File: config.mk
export PLATFORM = asap7
export DESIGN_NAME = muldiv_unit_flat
export DESIGN_NICKNAME = d
export VERILOG_FILES = /design/src/rtl/muldiv_unit_if.sv /design/src/rtl/muldiv_unit.sv /design/src/flat_wrapper.sv
export SDC_FILE = /design/constraint.sdc
export NUM_CORES = 1
export LEC_CHECK = 0
export BUFFER_PORTS_ARGS = -buffer_cell BUFx2_ASAP7_75t_R
export CORE_ASPECT_RATIO = 0.9
export CORE_MARGIN = 0.5
export CORE_UTILIZATION = 30
export CORNER = BC
export DETAILED_ROUTE_END_ITERATION = 8
export MAX_ROUTING_LAYER = M5
export REMOVE_ABC_BUFFERS = 1
export SLEW_MARGIN = 10
export SYNTH_ARGS = -nofsm -noshare
export SYNTH_HDL_FRONTEND = slang
export SYNTH_SLANG_ARGS = --single-unit
File: constraint.sdc
# times in ps, capacitances in fF
create_clock -name clk -period 600 [get_ports clk]
set_input_delay 90 -clock clk [delete_from_list [all_inputs] [get_ports clk]]
set_output_delay 90 -clock clk [all_outputs]
set_load 3 [all_outputs]
File: src/rtl/muldiv_unit_if.sv
// Request/result bundle between the control path and the multiply/divide unit.
interface muldiv_unit_if;
    logic        start;
    logic        mul;
    logic        div;
    logic        unsigned_op;
    logic [31:0] op_a;
    logic [31:0] op_b;
    logic        mthi;
    logic        mtlo;
    logic [31:0] wdata;
    logic        busy;
    logic        done;
    logic [31:0] hi;
    logic [31:0] lo;

    modport master (
        output start, mul, div, unsigned_op, op_a, op_b, mthi, mtlo, wdata,
        input  busy, done, hi, lo
    );

    modport slave (
        input  start, mul, div, unsigned_op, op_a, op_b, mthi, mtlo, wdata,
        output busy, done, hi, lo
    );
endinterface

File: src/rtl/muldiv_unit.sv
// Iterative MULT/MULTU/DIV/DIVU engine that owns HI/LO and services MTHI/MTLO.
// Latency: accept edge + 32 iteration edges + 1 fixup edge; done pulses the cycle after.
// Backpressure: busy stalls control; start/mthi/mtlo are dropped while busy.
module muldiv_unit (
    input  logic         clk,
    input  logic         reset,
    muldiv_unit_if.slave bus
);
    typedef enum logic [1:0] {ST_IDLE, ST_MUL, ST_DIV, ST_FIXUP} state_t;

    state_t      state_q, state_d;
    logic [4:0]  cnt_q, cnt_d;
    logic [63:0] acc_q, acc_d;
    logic [31:0] mag_q, mag_d;
    logic [31:0] dvd_q, dvd_d;
    logic        is_div_q, is_div_d;
    logic        neg_res_q, neg_res_d;
    logic        neg_rem_q, neg_rem_d;
    logic        dz_q, dz_d;
    logic        done_q, done_d;
    logic [31:0] hi_q, hi_d;
    logic [31:0] lo_q, lo_d;

    logic        idle;
    logic        accept_mul, accept_div;
    logic        sign_a, sign_b;
    logic [31:0] abs_a, abs_b;
    logic [32:0] mul_sum;
    logic [32:0] div_shift, div_diff;
    logic        div_ge;
    logic [63:0] prod_fix;
    logic [31:0] quo_fix, rem_fix;

    // |0x80000000| stays 0x80000000, which the unsigned datapath handles as-is.
    function automatic logic [31:0] magnitude(input logic [31:0] v, input logic neg);
        return neg ? (~v + 32'd1) : v;
    endfunction

    assign idle       = (state_q == ST_IDLE);
    assign accept_mul = idle && bus.start && bus.mul && !bus.div;
    assign accept_div = idle && bus.start && bus.div && !bus.mul;
    assign sign_a     = !bus.unsigned_op && bus.op_a[31];
    assign sign_b     = !bus.unsigned_op && bus.op_b[31];
    assign abs_a      = magnitude(bus.op_a, sign_a);
    assign abs_b      = magnitude(bus.op_b, sign_b);

    // Multiply keeps {partial product, remaining multiplier} in acc; divide keeps {remainder, dividend/quotient}.
    assign mul_sum   = {1'b0, acc_q[63:32]} + (acc_q[0] ? {1'b0, mag_q} : 33'd0);
    assign div_shift = acc_q[63:31];
    assign div_diff  = div_shift - {1'b0, mag_q};
    assign div_ge    = (div_shift >= {1'b0, mag_q});

    assign prod_fix = neg_res_q ? (~acc_q + 64'd1) : acc_q;
    assign quo_fix  = magnitude(acc_q[31:0], neg_res_q);
    assign rem_fix  = magnitude(acc_q[63:32], neg_rem_q);

    always_comb begin
        state_d   = state_q;
        cnt_d     = cnt_q;
        acc_d     = acc_q;
        mag_d     = mag_q;
        dvd_d     = dvd_q;
        is_div_d  = is_div_q;
        neg_res_d = neg_res_q;
        neg_rem_d = neg_rem_q;
        dz_d      = dz_q;
        done_d    = 1'b0;
        hi_d      = hi_q;
        lo_d      = lo_q;

        case (state_q)
            ST_IDLE: begin
                if (accept_mul || accept_div) begin
                    state_d   = accept_mul ? ST_MUL : ST_DIV;
                    cnt_d     = 5'd0;
                    acc_d     = {32'd0, accept_mul ? abs_b : abs_a};
                    mag_d     = accept_mul ? abs_a : abs_b;
                    dvd_d     = bus.op_a;
                    is_div_d  = accept_div;
                    neg_res_d = sign_a ^ sign_b;
                    neg_rem_d = sign_a;
                    dz_d      = (bus.op_b == 32'd0);
                end else if (!bus.start) begin
                    if (bus.mthi) hi_d = bus.wdata;
                    if (bus.mtlo) lo_d = bus.wdata;
                end
            end
            ST_MUL: begin
                acc_d = {mul_sum, acc_q[31:1]};
                cnt_d = cnt_q + 5'd1;
                if (cnt_q == 5'd31) state_d = ST_FIXUP;
            end
            ST_DIV: begin
                acc_d = div_ge ? {div_diff[31:0], acc_q[30:0], 1'b1}
                               : {div_shift[31:0], acc_q[30:0], 1'b0};
                cnt_d = cnt_q + 5'd1;
                if (cnt_q == 5'd31) state_d = ST_FIXUP;
            end
            ST_FIXUP: begin
                if (!is_div_q) begin
                    hi_d = prod_fix[63:32];
                    lo_d = prod_fix[31:0];
                end else if (dz_q) begin
                    hi_d = dvd_q;
                    lo_d = 32'hFFFF_FFFF;
                end else begin
                    hi_d = rem_fix;
                    lo_d = quo_fix;
                end
                done_d  = 1'b1;
                state_d = ST_IDLE;
            end
            default: state_d = ST_IDLE;
        endcase
    end

    always_ff @(posedge clk) begin
        if (reset) begin
            state_q   <= ST_IDLE;
            cnt_q     <= 5'd0;
            acc_q     <= 64'd0;
            mag_q     <= 32'd0;
            dvd_q     <= 32'd0;
            is_div_q  <= 1'b0;
            neg_res_q <= 1'b0;
            neg_rem_q <= 1'b0;
            dz_q      <= 1'b0;
            done_q    <= 1'b0;
            hi_q      <= 32'd0;
            lo_q      <= 32'd0;
        end else begin
            state_q   <= state_d;
            cnt_q     <= cnt_d;
            acc_q     <= acc_d;
            mag_q     <= mag_d;
            dvd_q     <= dvd_d;
            is_div_q  <= is_div_d;
            neg_res_q <= neg_res_d;
            neg_rem_q <= neg_rem_d;
            dz_q      <= dz_d;
            done_q    <= done_d;
            hi_q      <= hi_d;
            lo_q      <= lo_d;
        end
    end

    assign bus.busy = !idle;
    assign bus.done = done_q;
    assign bus.hi   = hi_q;
    assign bus.lo   = lo_q;
endmodule
File: src/flat_wrapper.sv
// flat-port wrapper written by rule: the top's interface ports become plain ports
module muldiv_unit_flat 
  (clk, reset, bus_start, bus_mul, bus_div, bus_unsigned_op, bus_op_a, bus_op_b, bus_mthi, bus_mtlo, bus_wdata, bus_busy, bus_done, bus_hi, bus_lo);
  muldiv_unit_if bus_i ();
  input  logic clk;
  input  logic reset;
  input wire logic [$bits(bus_i.start)-1:0] bus_start;
  input wire logic [$bits(bus_i.mul)-1:0] bus_mul;
  input wire logic [$bits(bus_i.div)-1:0] bus_div;
  input wire logic [$bits(bus_i.unsigned_op)-1:0] bus_unsigned_op;
  input wire logic [$bits(bus_i.op_a)-1:0] bus_op_a;
  input wire logic [$bits(bus_i.op_b)-1:0] bus_op_b;
  input wire logic [$bits(bus_i.mthi)-1:0] bus_mthi;
  input wire logic [$bits(bus_i.mtlo)-1:0] bus_mtlo;
  input wire logic [$bits(bus_i.wdata)-1:0] bus_wdata;
  output wire logic [$bits(bus_i.busy)-1:0] bus_busy;
  output wire logic [$bits(bus_i.done)-1:0] bus_done;
  output wire logic [$bits(bus_i.hi)-1:0] bus_hi;
  output wire logic [$bits(bus_i.lo)-1:0] bus_lo;
  assign bus_i.start = bus_start;
  assign bus_i.mul = bus_mul;
  assign bus_i.div = bus_div;
  assign bus_i.unsigned_op = bus_unsigned_op;
  assign bus_i.op_a = bus_op_a;
  assign bus_i.op_b = bus_op_b;
  assign bus_i.mthi = bus_mthi;
  assign bus_i.mtlo = bus_mtlo;
  assign bus_i.wdata = bus_wdata;
  assign bus_busy = bus_i.busy;
  assign bus_done = bus_i.done;
  assign bus_hi = bus_i.hi;
  assign bus_lo = bus_i.lo;
  muldiv_unit u_core (.clk(clk), .reset(reset), .bus(bus_i));
endmodule
Word level (Yosys, flattened, before mapping)

Index checks and enable logic that the tools add are counted.

Register bits: 204
Input bits: 104
Output and inout port bits: 66
Logic and storage cells: 91

Add/subtract/negate cells: 8
$lt $le $gt $ge: 1
Eq/ne operators: 10
Multiplexer cells: 30
Bitwise operators: 6
Reduce and logical (&&, ||, !) cells: 24

Operator list:

| operator                | count |
|---|---|
| $mux W32                | 17 |
| $mux W64                | 3 |
| $pmux W64 S3            | 1 |
| $add A32 B1 Y32 const B | 4 |
| $not A32 Y32            | 4 |
| $pmux W32 S2            | 2 |
| $add A64 B1 Y64 const B | 1 |
| $not A64 Y64            | 1 |
| $add A32 B32 Y33        | 1 |
| $ge A33 B32 Y1          | 1 |
| $logic_not A32 Y1       | 1 |
| $sub A32 B32 Y32        | 1 |
| $ne A2 B2 Y1 const B    | 5 |
| $pmux W5 S2             | 1 |
| $reduce_and A2 Y1       | 4 |
| $reduce_and A4 Y1       | 2 |
| $logic_and A1 B1 Y1     | 7 |
| $mux W2                 | 3 |
| $pmux W2 S3             | 1 |
| $add A5 B1 Y5 const B   | 1 |
| $eq A5 B5 Y1 const B    | 1 |
| $mux W5                 | 1 |
| $eq A2 B2 Y1 const B    | 2 |
| $logic_not A1 Y1        | 4 |
| other kinds (9)         | 10 |

Logic depth before layout (Yosys ltp)

Gate-level depths: netlist (run 1).

Depth in word-level cells: 7
Gate-level depth with buffers: 16
Depth with buffers taken out: 12

Worst setup path after synthesis (run 1)

OpenSTA, ideal clock, no wires.

Path kind: reg2reg
Start: register u_core.acc_q[0]
End: register u_core.acc_q[61]
Setup time: 15.1 ps
Arrival: 393.7 ps
Required time: 584.9 ps
Slack: 191.1 ps
Cell stages (with the launch flop): 17
Buffers on the path: 4
Clock period less this slack: 408.9 ps
Cell sequence: DFFHQNx1 > BUFx2 > BUFx2 > BUFx2 > BUFx2 > NOR2x1 > FAx1 > OA21x2 > OA21x2 > AO211x2 > AO221x1 > AO21x1 > OAI21x1 > AO221x1 > XOR2x2 > AO21x1 > AO211x2

Longest elaborated chain between the ends: 3

Ends and longest elaborated chain:

| item                   | RTL line           | text |
|---|---|---|
| start, declared        | muldiv_unit.sv:13  | `logic [63:0] acc_q, acc_d;` |
| start signal, assigned | muldiv_unit.sv:121 | `acc_q <= 64'd0;` |
| start signal, assigned | muldiv_unit.sv:134 | `acc_q <= acc_d;` |
| $mux W32               | muldiv_unit.sv:48  | `assign mul_sum = {1'b0, acc_q[63:32]} + (acc_q[0] ? {1'b0, mag_q} : 33'd0);` |
| $add A32 B32 Y33       | muldiv_unit.sv:48  |  |
| $pmux W64 S3           | muldiv_unit.sv:71  | `case (state_q)` |

Every way passes these cells.
A chain may end at the register's enable or synchronous reset.

Worst setup path in the final report (run 1)

Start: register u_core.acc_q[43]
End: register u_core.acc_q[32]

Longest elaborated chain between the ends: 3

Ends and longest elaborated chain:

| item           | RTL line          | text |
|---|---|---|
| $ge A33 B32 Y1 | muldiv_unit.sv:51 | `assign div_ge = (div_shift >= {1'b0, mag_q});` |
| $mux W64       | muldiv_unit.sv:94 | `acc_d = div_ge ? {div_diff[31:0], acc_q[30:0], 1'b1}` |
| $pmux W64 S3   | muldiv_unit.sv:71 |  |

Every way passes these cells.

==> summary.txt, run 1 <==
Run status
  • Outcome: completed

Floorplan
  • Die Outline Area: 1070 um^2
  • Initial core utilization: 0.301
  • Num ports: 170
  • Core Box Area: 997 um^2
  • Site Rows: 111
  • DIE HEIGHT: 31.0 um
  • Horiz. Die Dim: 34.3 um

Finish
  • Total area of multi-input combinational cells: 215 um^2
  • Proportion of layout cells with a drive suffix above 1: 0.443
  • Count of non-filler cells in the finished layout: 2812
  • Sequential standard cell area: 59.5 um^2
  • Commonest non-fill, non-tap cells in the layout: 217 x OA21x2, 217 x XNOR2x2, 205 x AO21x1
  • Fill cell instance count of the final layout: 4628
  • # nets final: 2634
  • Area overhead of the layout relative to synthesis: 3.93%
  • Number of antenna cells inserted: 0

Drt
  • M3 Routed Length: 4320 um
  • Final Routed Wirelength: 9370 um
  • Per-cell routed wire length: 3.33 um
  • Initial drt markers: 650
  • Average vias per placed instance: 8.99
  • Drt pass-1 iters: 4
  • Length of routed wiring on M2: 3770 um
  • Antenna violation net count after detailed routing: 0
  • Total number of vias: 25300
  • DR DRC count: 0
  • M4 WL post-DR: 1150 um

Placement
  • Number of I/O port buffers: 169
  • Worst setup slack after placement: 186 ps
  • Weighted congestion at the end of routability-driven global placement: 0.712
  • Cell count after placement: 2791
  • Placed wire-length estimate after detailed placement: 7050 um

Setup path
  • Crit end category: flop
  • Crit path cell chain: XNOR2x2 > AND2x2 > OA211x2 > AO221x1 > AO21x1 > AOI21x1 > OA21x2 > OR3x1 > AO32x1 > OA21x2
  • Required @ worst endpoint: 657 ps
  • Critical path depth: 10
  • Type of origin of the critical path: flop
  • Slowest cell on crit path: DFFHQNx1
  • Data arrival time of the critical path: 475 ps
  • Crit Path Max Fanout: 41
  • Delay of the slowest critical-path stage: 89 ps
  • Kind of cell adding the most delay to the critical path: compound AO/OA/AOI/OAI gates
  • Number of cells on the worst reg-to-reg path: 10
  • Most used cell along the critical path: OA21x2
  • Setup Crit Path Kind: reg -> reg
  • Buffering stage count on the worst path with inverters included: 0

STA
  • Worst hold slack: 41.6 ps
  • Final hold viol count: 0
  • Setup clock skew after layout: 8.55 ps
  • Setup repair after global routing missed its margin: no
  • Post-Route Setup TNS: 0 ps
  • Tcrit/Tclk final: 0.698
  • Crit path setup slack, layout: 181 ps
  • Setup Viol. Count Final: 0
  • Worst-case headroom to the max-slew limit: 0.208
  • Final critical-path required period: 419 ps
  • Worst slew pin tran: 253 ps
  • Achievable frequency: 2390 MHz
  • Number of pins exceeding their max-slew limit in the final report: 0

Clock network
  • Later-pin clock latency in the skew report: 67 ps
  • Clock buffer depth: 3
  • Number of buffers added by the clock tree synthesis step: 13
  • CTS Sinks: 204
  • CTS root buffer: BUFx8
  • # Post-CTS Setup Buffers: 0
  • CTS hold repair buffers: 0
  • Post-CTS resize count: 0
  • Clock transition time at the flip-flop clock pins of the worst setup and hold paths: 16 ps
  • Depth of the CTS H-tree: 1
  • Clock tree from TritonCTS: built

Global route
  • Pin count of the biggest net entering global routing: 72
  • GRT Overall Usage: 0.131
  • Via count of the first global-routing pass: 21400
  • Wire length of the first global-routing pass: 13300 um
  • Total gr overflow: 0

Min path
  • Class of the tightest hold or removal check: reg -> reg
  • Instance count along the most critical hold path: 1

Yosys
  • Sequential-to-total area share from yosys stat: 0.198
  • Top post-synthesis cells by area: DFFHQNx1 20%, XNOR2x2 12%, OA21x2 7.4%
  • Number of flip-flops and latches in the synthesized netlist: 204
  • Cell type contributing the most total cell area after synthesis: DFFHQNx1
  • Unique cell type count in the Yosys netlist: 45
  • Ys Warns: 1
  • Synthesized area: 300 um^2
  • Post-synthesis instance total: 2541
  • Area share of the largest cell type after synthesis: 0.198
  • Post-synthesis async set-or-reset flop share: 0
  • Primary flip-flop cell chosen by synthesis mapping: DFFHQNx1
  • Post-Syn Area per Cell: 0.118 um^2

Power and ir drop
  • Cell area power density: 6940 nW/um^2
  • Sum of internal, switching and leakage power: 2.17 mW
  • Worst IR Drop VDD: 2.30 mV
  • Leakage Power: 208 nW

Flow run
  • Max capacitance violation total: 0
## cells by family (layout without fill, tap and decap cells)
logic type	after synthesis	in the layout	synth area share
flops	204	204	0.198
simple gates	748	748	0.228
xor+xnor	234	234	0.125
compound gates	895	895	0.352
buf+inv	437	430	0.0862
fa+ha+maj	23	23	0.0105
## worst paths after layout
kind               startpoint                to  slack [ps]
min reg2reg  u_core.bus.hi[9]  u_core.bus.hi[9]          42
max reg2reg  u_core.acc_q[43]  u_core.acc_q[32]         181
min          u_core.bus.hi[9]  u_core.bus.hi[9]          42
max          u_core.acc_q[43]  u_core.acc_q[32]         181
## where the power goes
part / switching [mW] / internal, mW / leakage (nW)
sequential: 0.115 / 0.582 / 33.2
clock: 0.203 / 0.214 / 4.65
combinational: 0.502 / 0.550 / 170
## cells in the mapped netlist (23+ instances only)
| master | n |
|---|---|
| BUFx2 | 229 |
| OA21x2 | 217 |
| XNOR2x2 | 217 |
| AO21x1 | 205 |
| INVx1 | 205 |
| DFFHQNx1 | 204 |
| AND2x2 | 158 |
| OA211x2 | 107 |
| OR3x1 | 104 |
| NOR2x1 | 100 |
| AND3x1 | 96 |
| NAND2x1 | 90 |
| AO221x1 | 87 |
| OR2x2 | 76 |
| AOI21x1 | 52 |
| AND4x1 | 45 |
| OAI21x1 | 42 |
| OR4x1 | 33 |
| OA222x2 | 31 |
| AO32x1 | 28 |
| AOI211x1 | 27 |
| OA22x2 | 27 |
| OAI22x1 | 23 |
## layer usage
metal,part of all wire,track usage
M7,0,-
M6,0,-
M5,0.014,0.00679
M4,0.12,0.0346
M3,0.46,0.196
M2,0.40,0.252
## layout make-up
cell class	count	area share
multi-input combinational	1900	0.689
sequential	204	0.191
timing repair buffer	203	0.0494
inverter	206	0.0290
tap	278	0.0260
clock buffer	19	0.0148
clock inverter	2	0.00135
## flip-flops by register name, summed over array words and instances (netlist names)
register,cells
u_core.state_q,2
u_core.acc_q,64
u_core.is_div_q,1
u_core.neg_res_q,1
u_core.bus.lo,32
u_core.bus.hi,32
u_core.mag_q,32
u_core.bus.done,1
u_core.dvd_q,32
u_core.neg_rem_q,1
u_core.cnt_q,5
u_core.dz_q,1
## metrics by stage
| step | area, um^2 | utilization |
|---|---|---|
| 2_1_floorplan | 283 | - |
| 3_3_place_gp | 307 | 0.308 |
| 3_5_place_dp | 307 | 0.308 |
| 4_1_cts | 312 | 0.313 |
| 5_1_grt | 312 | 0.313 |
| 6_report | 312 | 0.313 |
Note: power is estimated with default switching activity, not from simulation.
==> run 2, diff against run 1 <==
==> constraint.sdc (replaced) <==
# times in ps, capacitances in fF
create_clock -name clk -period 380 [get_ports clk]
set_input_delay 57 -clock clk [delete_from_list [all_inputs] [get_ports clk]]
set_output_delay 57 -clock clk [all_outputs]
set_load 3 [all_outputs]
==> run 2 against run 1 <==
Net effect: first-iteration DRC count increased by 15%; final cell count grew 4.3%; non-clock buffer count grew 121; cell area grew 3.9%; register-to-register slack got worse by 170 ps; utilization increased by 1.2 points; combinational power increased by 77%; fmax grew 15%; sequential cell count unchanged; setup slack got worse by 170 ps; die area is the same.
==> summary.txt, run 2 (synthesis results as in run 1) <==
STA
  • Worst slew pin tran: 193 ps (-60.0 ps)
  • Setup Viol. Count Final: 0 (unchanged)
  • Setup repair after global routing missed its margin: no
  • Worst-case headroom to the max-slew limit: 0.396 (+0.188)
  • Tcrit/Tclk final: 0.959 (+0.261)
  • Final hold viol count: 0 (unchanged)
  • Crit path setup slack, layout: 15.6 ps (-166 ps)
  • Post-Route Setup TNS: 0 ps (unchanged)
  • Achievable frequency: 2740 MHz (+15%)
  • Setup clock skew after layout: 8.82 ps (+0.267 ps)
  • Number of pins exceeding their max-slew limit in the final report: 0 (unchanged)
  • Final critical-path required period: 364 ps (-54.2 ps)

Finish
  • Fill cell instance count of the final layout: 4758 (+2.8%)
  • Number of antenna cells inserted: 0 (unchanged)
  • Proportion of layout cells with a drive suffix above 1: 0.468 (+0.0254)
  • Register with the most flip-flops: u_core.acc_q
  • # nets final: 2755 (+4.6%)
  • Count of non-filler cells in the finished layout: 2933 (+4.3%)
  • Area overhead of the layout relative to synthesis: 7.94%
  • Commonest non-fill, non-tap cells in the layout: 217 x OA21x2, 217 x XNOR2x2, 205 x AO21x1
  • Flip-flop count of the largest register after layout: 64 (unchanged)

Floorplan
  • Core Box Area: 997 um^2 (unchanged)
  • Initial core utilization: 0.301 (unchanged)
  • Site Rows: 111 (unchanged)
  • DIE HEIGHT: 31.0 um (unchanged)
  • Die Outline Area: 1070 um^2 (unchanged)
  • Horiz. Die Dim: 34.3 um (unchanged)
  • Num ports: 170 (unchanged)

Placement
  • Weighted congestion at the end of routability-driven global placement: 0.712 (about the same)
  • Worst setup slack after placement: 8.24 ps (-178 ps)
  • Placed wire-length estimate after detailed placement: 7540 um (+6.9%)
  • Number of I/O port buffers: 169 (unchanged)
  • Cell count after placement: 2912 (+4.3%)

Drt
  • Average vias per placed instance: 8.85 (-1.6%)
  • M4 WL post-DR: 1140 um (-0.78%)
  • DR DRC count: 0 (unchanged)
  • Initial drt markers: 749 (+15%)
  • Length of routed wiring on M2: 3920 um (+4.0%)
  • Highest routing layer actually used: M5
  • Total number of vias: 25900 (+2.7%)
  • M3 Routed Length: 4440 um (+2.7%)
  • Antenna violation net count after detailed routing: 0 (unchanged)
  • Final Routed Wirelength: 9640 um (+2.9%)
  • Per-cell routed wire length: 3.29 um (-1.3%)
  • Drt pass-1 iters: 5 (+1)

Power and ir drop
  • Sum of internal, switching and leakage power: 3.54 mW (+63%)
  • Cell area power density: 10900 nW/um^2 (+57%)
  • Worst IR Drop VDD: 4.11 mV (+79%)
  • Leakage Power: 223 nW (+7.3%)

Setup path
  • Crit Path Max Fanout: 11 (-73%)
  • Data arrival time of the critical path: 419 ps (-56 ps)
  • Type of origin of the critical path: flop
  • Buffering stage count on the worst path with inverters included: 0 (unchanged)
  • Crit end category: flop
  • Delay of the slowest critical-path stage: 60 ps (-29 ps)
  • Crit path cell chain: NOR3x1 > FAx1 > OA21x2 > OA21x2 > AO211x2 > AO221x1 > AO21x1 > OAI21x1 > AO221x1 > XOR2x2 > AO21x1 > AO211x2
  • Kind of cell adding the most delay to the critical path: compound AO/OA/AOI/OAI gates
  • Setup slack, reg-to-reg: 16 ps (-166 ps)
  • Slowest cell on crit path: DFFHQNx2
  • Required @ worst endpoint: 435 ps (-222 ps)
  • Setup Crit Path Kind: reg -> reg

Clock network
  • CTS hold repair buffers: 0 (unchanged)
  • CTS root buffer: BUFx8
  • CTS Sinks: 204 (unchanged)
  • Depth of the CTS H-tree: 1 (unchanged)
  • Clock tree from TritonCTS: built
  • Clock transition time at the flip-flop clock pins of the worst setup and hold paths: 20 ps (+3 ps)
  • Post-CTS resize count: 0 (unchanged)
  • Clock buffer depth: 3 (unchanged)
  • Later-pin clock latency in the skew report: 67 ps (about the same)
  • Number of buffers added by the clock tree synthesis step: 13 (unchanged)
  • # Post-CTS Setup Buffers: 0 (unchanged)

Global route
  • Via count of the first global-routing pass: 21600 (+0.92%)
  • Total gr overflow: 0 (unchanged)
  • GRT Overall Usage: 0.135 (+0.00405)
  • Wire length of the first global-routing pass: 13700 um (+2.6%)
  • Pin count of the biggest net entering global routing: 70 (-2.8%)

Run status
  • Outcome: completed

Flow run
  • Max capacitance violation total: 0 (unchanged)

Min path
  • Class of the tightest hold or removal check: in -> reg
==> run 2: changes by cell type in the layout (fill, tap and decap cells not counted), moves of 2 or more <==
cell,previous run,this run
INVx3,0,2
BUFx3,32,133
BUFx2,172,169
BUFx6f,2,22
==> run 2: per-layer routing <==
layer	global-route usage	up-vias
M1	-	9350
M5	0.00832	0
M7	-	-
M6	-	0
M4	0.0318	164
M2	0.263	14500
M3	0.201	1924
==> run 2: path summary, 6_finish.rpt <==
| path | from | to | depth (start not counted) |
|---|---|---|---|
| setup / recovery | u_core.acc_q[0] | u_core.acc_q[61] | 12 |
| hold / removal | bus_op_a[18] | u_core.dvd_q[18] | 2 |
| setup reg to reg | u_core.acc_q[0] | u_core.acc_q[61] | 12 |
| hold reg to reg | u_core.bus.hi[9] | u_core.bus.hi[9] | 1 |
==> run 2: final cells by class <==
class                   instances  area (um^2)  area share
inverters                     206         9.04      0.0279
repair buffers                324         27.2      0.0838
clock buffers                  15         4.29      0.0132
flip-flops and latches        204         59.5       0.184
clock inverters                 6         1.05     0.00324
well taps                     278         8.11      0.0250
multi-input cells            1900          215       0.663
==> run 2: stage by stage <==
stage / utilization / hold slack (ps) / instance area, um^2
final: 0.325 / 13.7 / 324
after global routing: 0.325 / 11.9 / 324
after CTS: 0.325 / 13.1 / 324
after detailed placement: 0.320 / 41.0 / 319
after global placement: 0.320 / 40.8 / 319
after floorplan: - / 38.8 / 283
==> run 2: power breakdown <==
part	switching (mW)	total, mW	internal [mW]
logic	0.928	1.86	0.936
clock network	0.339	0.670	0.331
registers	0.0848	1.00	0.919
total	1.35	3.54	2.19
==> run 3, diff against run 2 <==
--- a/config.mk
+++ b/config.mk
@@ -5,8 +5,8 @@
 export SDC_FILE = /design/constraint.sdc
 export NUM_CORES = 1
 export LEC_CHECK = 0
-export BUFFER_PORTS_ARGS = -buffer_cell BUFx2_ASAP7_75t_R
-export CORE_ASPECT_RATIO = 0.9
+export BUFFER_PORTS_ARGS = -buffer_cell BUFx3_ASAP7_75t_R
+export CORE_ASPECT_RATIO = 0.5
 export CORE_MARGIN = 0.5
 export CORE_UTILIZATION = 30
 export CORNER = BC
==> run 3 against run 2 <==
Net effect: register-to-register slack improved by 2 ps; non-clock buffer count decreased by 13; sequential share of layout area about the same; sequential power about the same; via count decreased by 1.5%; power increased by 4.3%; clock power increased by 24%; utilization increased by 0.32 points; critical path type unchanged; clock-buffer cell count increased by 4.
==> summary.txt, run 3 (synthesis results as in run 1) <==
STA
  • Final hold viol count: 0 (unchanged)
  • Achievable frequency: 2760 MHz (+0.63%)
  • Number of pins exceeding their max-slew limit in the final report: 0 (unchanged)
  • Final critical-path required period: 362 ps (-2.27 ps)
  • Worst hold slack: 21.5 ps (+7.82 ps)
  • Worst slew pin tran: 142 ps (-51.5 ps)
  • Setup Viol. Count Final: 0 (unchanged)
  • Setup repair after global routing missed its margin: no
  • Tcrit/Tclk final: 0.953 (-0.00598)
  • Setup clock skew after layout: 6.20 ps (-2.62 ps)
  • Worst-case headroom to the max-slew limit: 0.557 (+0.161)

Finish
  • Area overhead of the layout relative to synthesis: 8.09%
  • Proportion of layout cells with a drive suffix above 1: 0.466 (-0.00262)
  • Commonest non-fill, non-tap cells in the layout: 290 x BUFx3, 217 x OA21x2, 217 x XNOR2x2
  • Finished Core Util: 0.328 (+0.00315)
  • Most common cell after layout, fill and taps aside: BUFx3
  • Fill cell instance count of the final layout: 4574 (-3.9%)
  • # nets final: 2742 (-0.47%)
  • Register with the most flip-flops: u_core.acc_q
  • Finished Cell Area: 325 um^2 (+0.14%)
  • Number of antenna cells inserted: 0 (unchanged)
  • Flip-flop count of the largest register after layout: 64 (unchanged)

Clock network
  • CTS root buffer: BUFx16f
  • Post-CTS resize count: 0 (unchanged)
  • Number of buffers added by the clock tree synthesis step: 13 (unchanged)
  • Later-pin clock latency in the skew report: 57 ps (-10 ps)
  • CTS Sinks: 204 (unchanged)
  • Depth of the CTS H-tree: 1 (unchanged)
  • # Post-CTS Setup Buffers: 0 (unchanged)
  • Clock tree from TritonCTS: built
  • Clock buffer depth: 3 (unchanged)
  • CTS hold repair buffers: 0 (unchanged)
  • Clock transition time at the flip-flop clock pins of the worst setup and hold paths: 16 ps (-3 ps)

Floorplan
  • Num ports: 170 (unchanged)
  • Site Rows: 82 (-26%)
  • Initial core utilization: 0.304 (+0.00250)
  • Core Box Area: 989 um^2 (-0.82%)
  • Die Outline Area: 1070 um^2 (+0.35%)
  • DIE HEIGHT: 23.4 um (-25%)
  • Horiz. Die Dim: 45.7 um (+33%)

Setup path
  • Data arrival time of the critical path: 404 ps (-15 ps)
  • Crit Path Max Fanout: 35 (+24)
  • Type of origin of the critical path: flop
  • Required @ worst endpoint: 422 ps (-13 ps)
  • Setup Crit Path Kind: reg -> reg
  • Crit end category: flop

Placement
  • Placed wire-length estimate after detailed placement: 7250 um (-3.7%)
  • Number of I/O port buffers: 169 (unchanged)
  • Instance area at placement: 318 um^2 (-0.26%)
  • Weighted congestion at the end of routability-driven global placement: 0.702 (-1.4%)

Drt
  • Total number of vias: 25600 (-1.5%)
  • DR DRC count: 0 (unchanged)
  • Drt pass-1 iters: 4 (-1)
  • Antenna violation net count after detailed routing: 0 (unchanged)
  • Final Routed Wirelength: 9200 um (-4.6%)
  • Initial drt markers: 712 (-4.9%)
  • Average vias per placed instance: 8.97 (+1.4%)
  • Per-cell routed wire length: 3.23 um (-1.7%)

Power and ir drop
  • Worst IR Drop VDD: 5.08 mV (+23%)
  • Leakage Power: 228 nW (+2.1%)
  • Sum of internal, switching and leakage power: 3.69 mW (+4.3%)
  • Cell area power density: 11400 nW/um^2 (+4.1%)

Global route
  • GRT Overall Usage: 0.128 (-0.00685)
  • Total gr overflow: 0 (unchanged)
  • Wire length of the first global-routing pass: 13300 um (-2.8%)
  • Via count of the first global-routing pass: 22600 (+4.4%)
  • Pin count of the biggest net entering global routing: 58 (-17%)

Min path
  • Class of the tightest hold or removal check: in -> reg

Run status
  • Outcome: completed

Flow run
  • Max capacitance violation total: 0 (unchanged)
## run 3: cell type report
class	instances	area [um^2]	area share
Clock inverter	2	0.204	0.000629
Clock buffer	19	6.42	0.0198
Timing Repair Buffer	311	28.4	0.0876
Sequential cell	204	59.5	0.183
Inverter	206	9.04	0.0279
Tap cell	206	6.01	0.0185
Multi-Input combinational cell	1900	215	0.662
## run 3: worst paths after layout
| check | endpoint | startpoint | cells past startpoint | slack [ps] |
|---|---|---|---|---|
| worst max-delay path | u_core.acc_q[60] | u_core.acc_q[0] | 13 | 18 |
| worst min-delay path | u_core.dvd_q[3] | bus_op_a[3] | 2 | 22 |
| worst max register to register | u_core.acc_q[60] | u_core.acc_q[0] | 13 | 18 |
| worst min register to register | u_core.bus.hi[9] | u_core.bus.hi[9] | 1 | 41 |
## run 3: metal layers
metal,track usage,up-vias,wire [um]
M1,-,9327,-
M2,0.231,14300,3470
M3,0.208,1680,4550
M4,0.0161,262,845
M5,0.0211,0,328
M6,-,0,0
M7,-,-,0
## run 3: critical path, cell delays in order, from the launching register on
cell and delay (ps):
DFFHQNx2 61, BUFx6f 28, BUFx6f 28, BUFx6f 18, OR3x1 25, AND4x1 27
AO21x1 22, AO21x1 14, AO221x1 21, AO21x1 17, XNOR2x2 19, OA21x2 17
AND3x1 13, AOI211x1 10
## run 3: power breakdown
group,total (mW),leakage [nW],switching [mW],internal (mW)
combinational,1.85,188,0.908,0.941
clock,0.828,6.71,0.323,0.505
sequential,1.01,33.2,0.0906,0.919
total,3.69,228,1.32,2.37
## run 3: stage by stage
| stage | setup TNS, ps | setup WS [ps] | instances |
|---|---|---|---|
| after floorplan | -23918 | -267 | 2310 |
| after global placement | 0 | 7.27 | 2827 |
| after detailed placement | 0 | 5.38 | 2827 |
| after CTS | 0 | 19.9 | 2848 |
| after global routing | 0 | 10.0 | 2848 |
| final | 0 | 17.8 | 2848 |
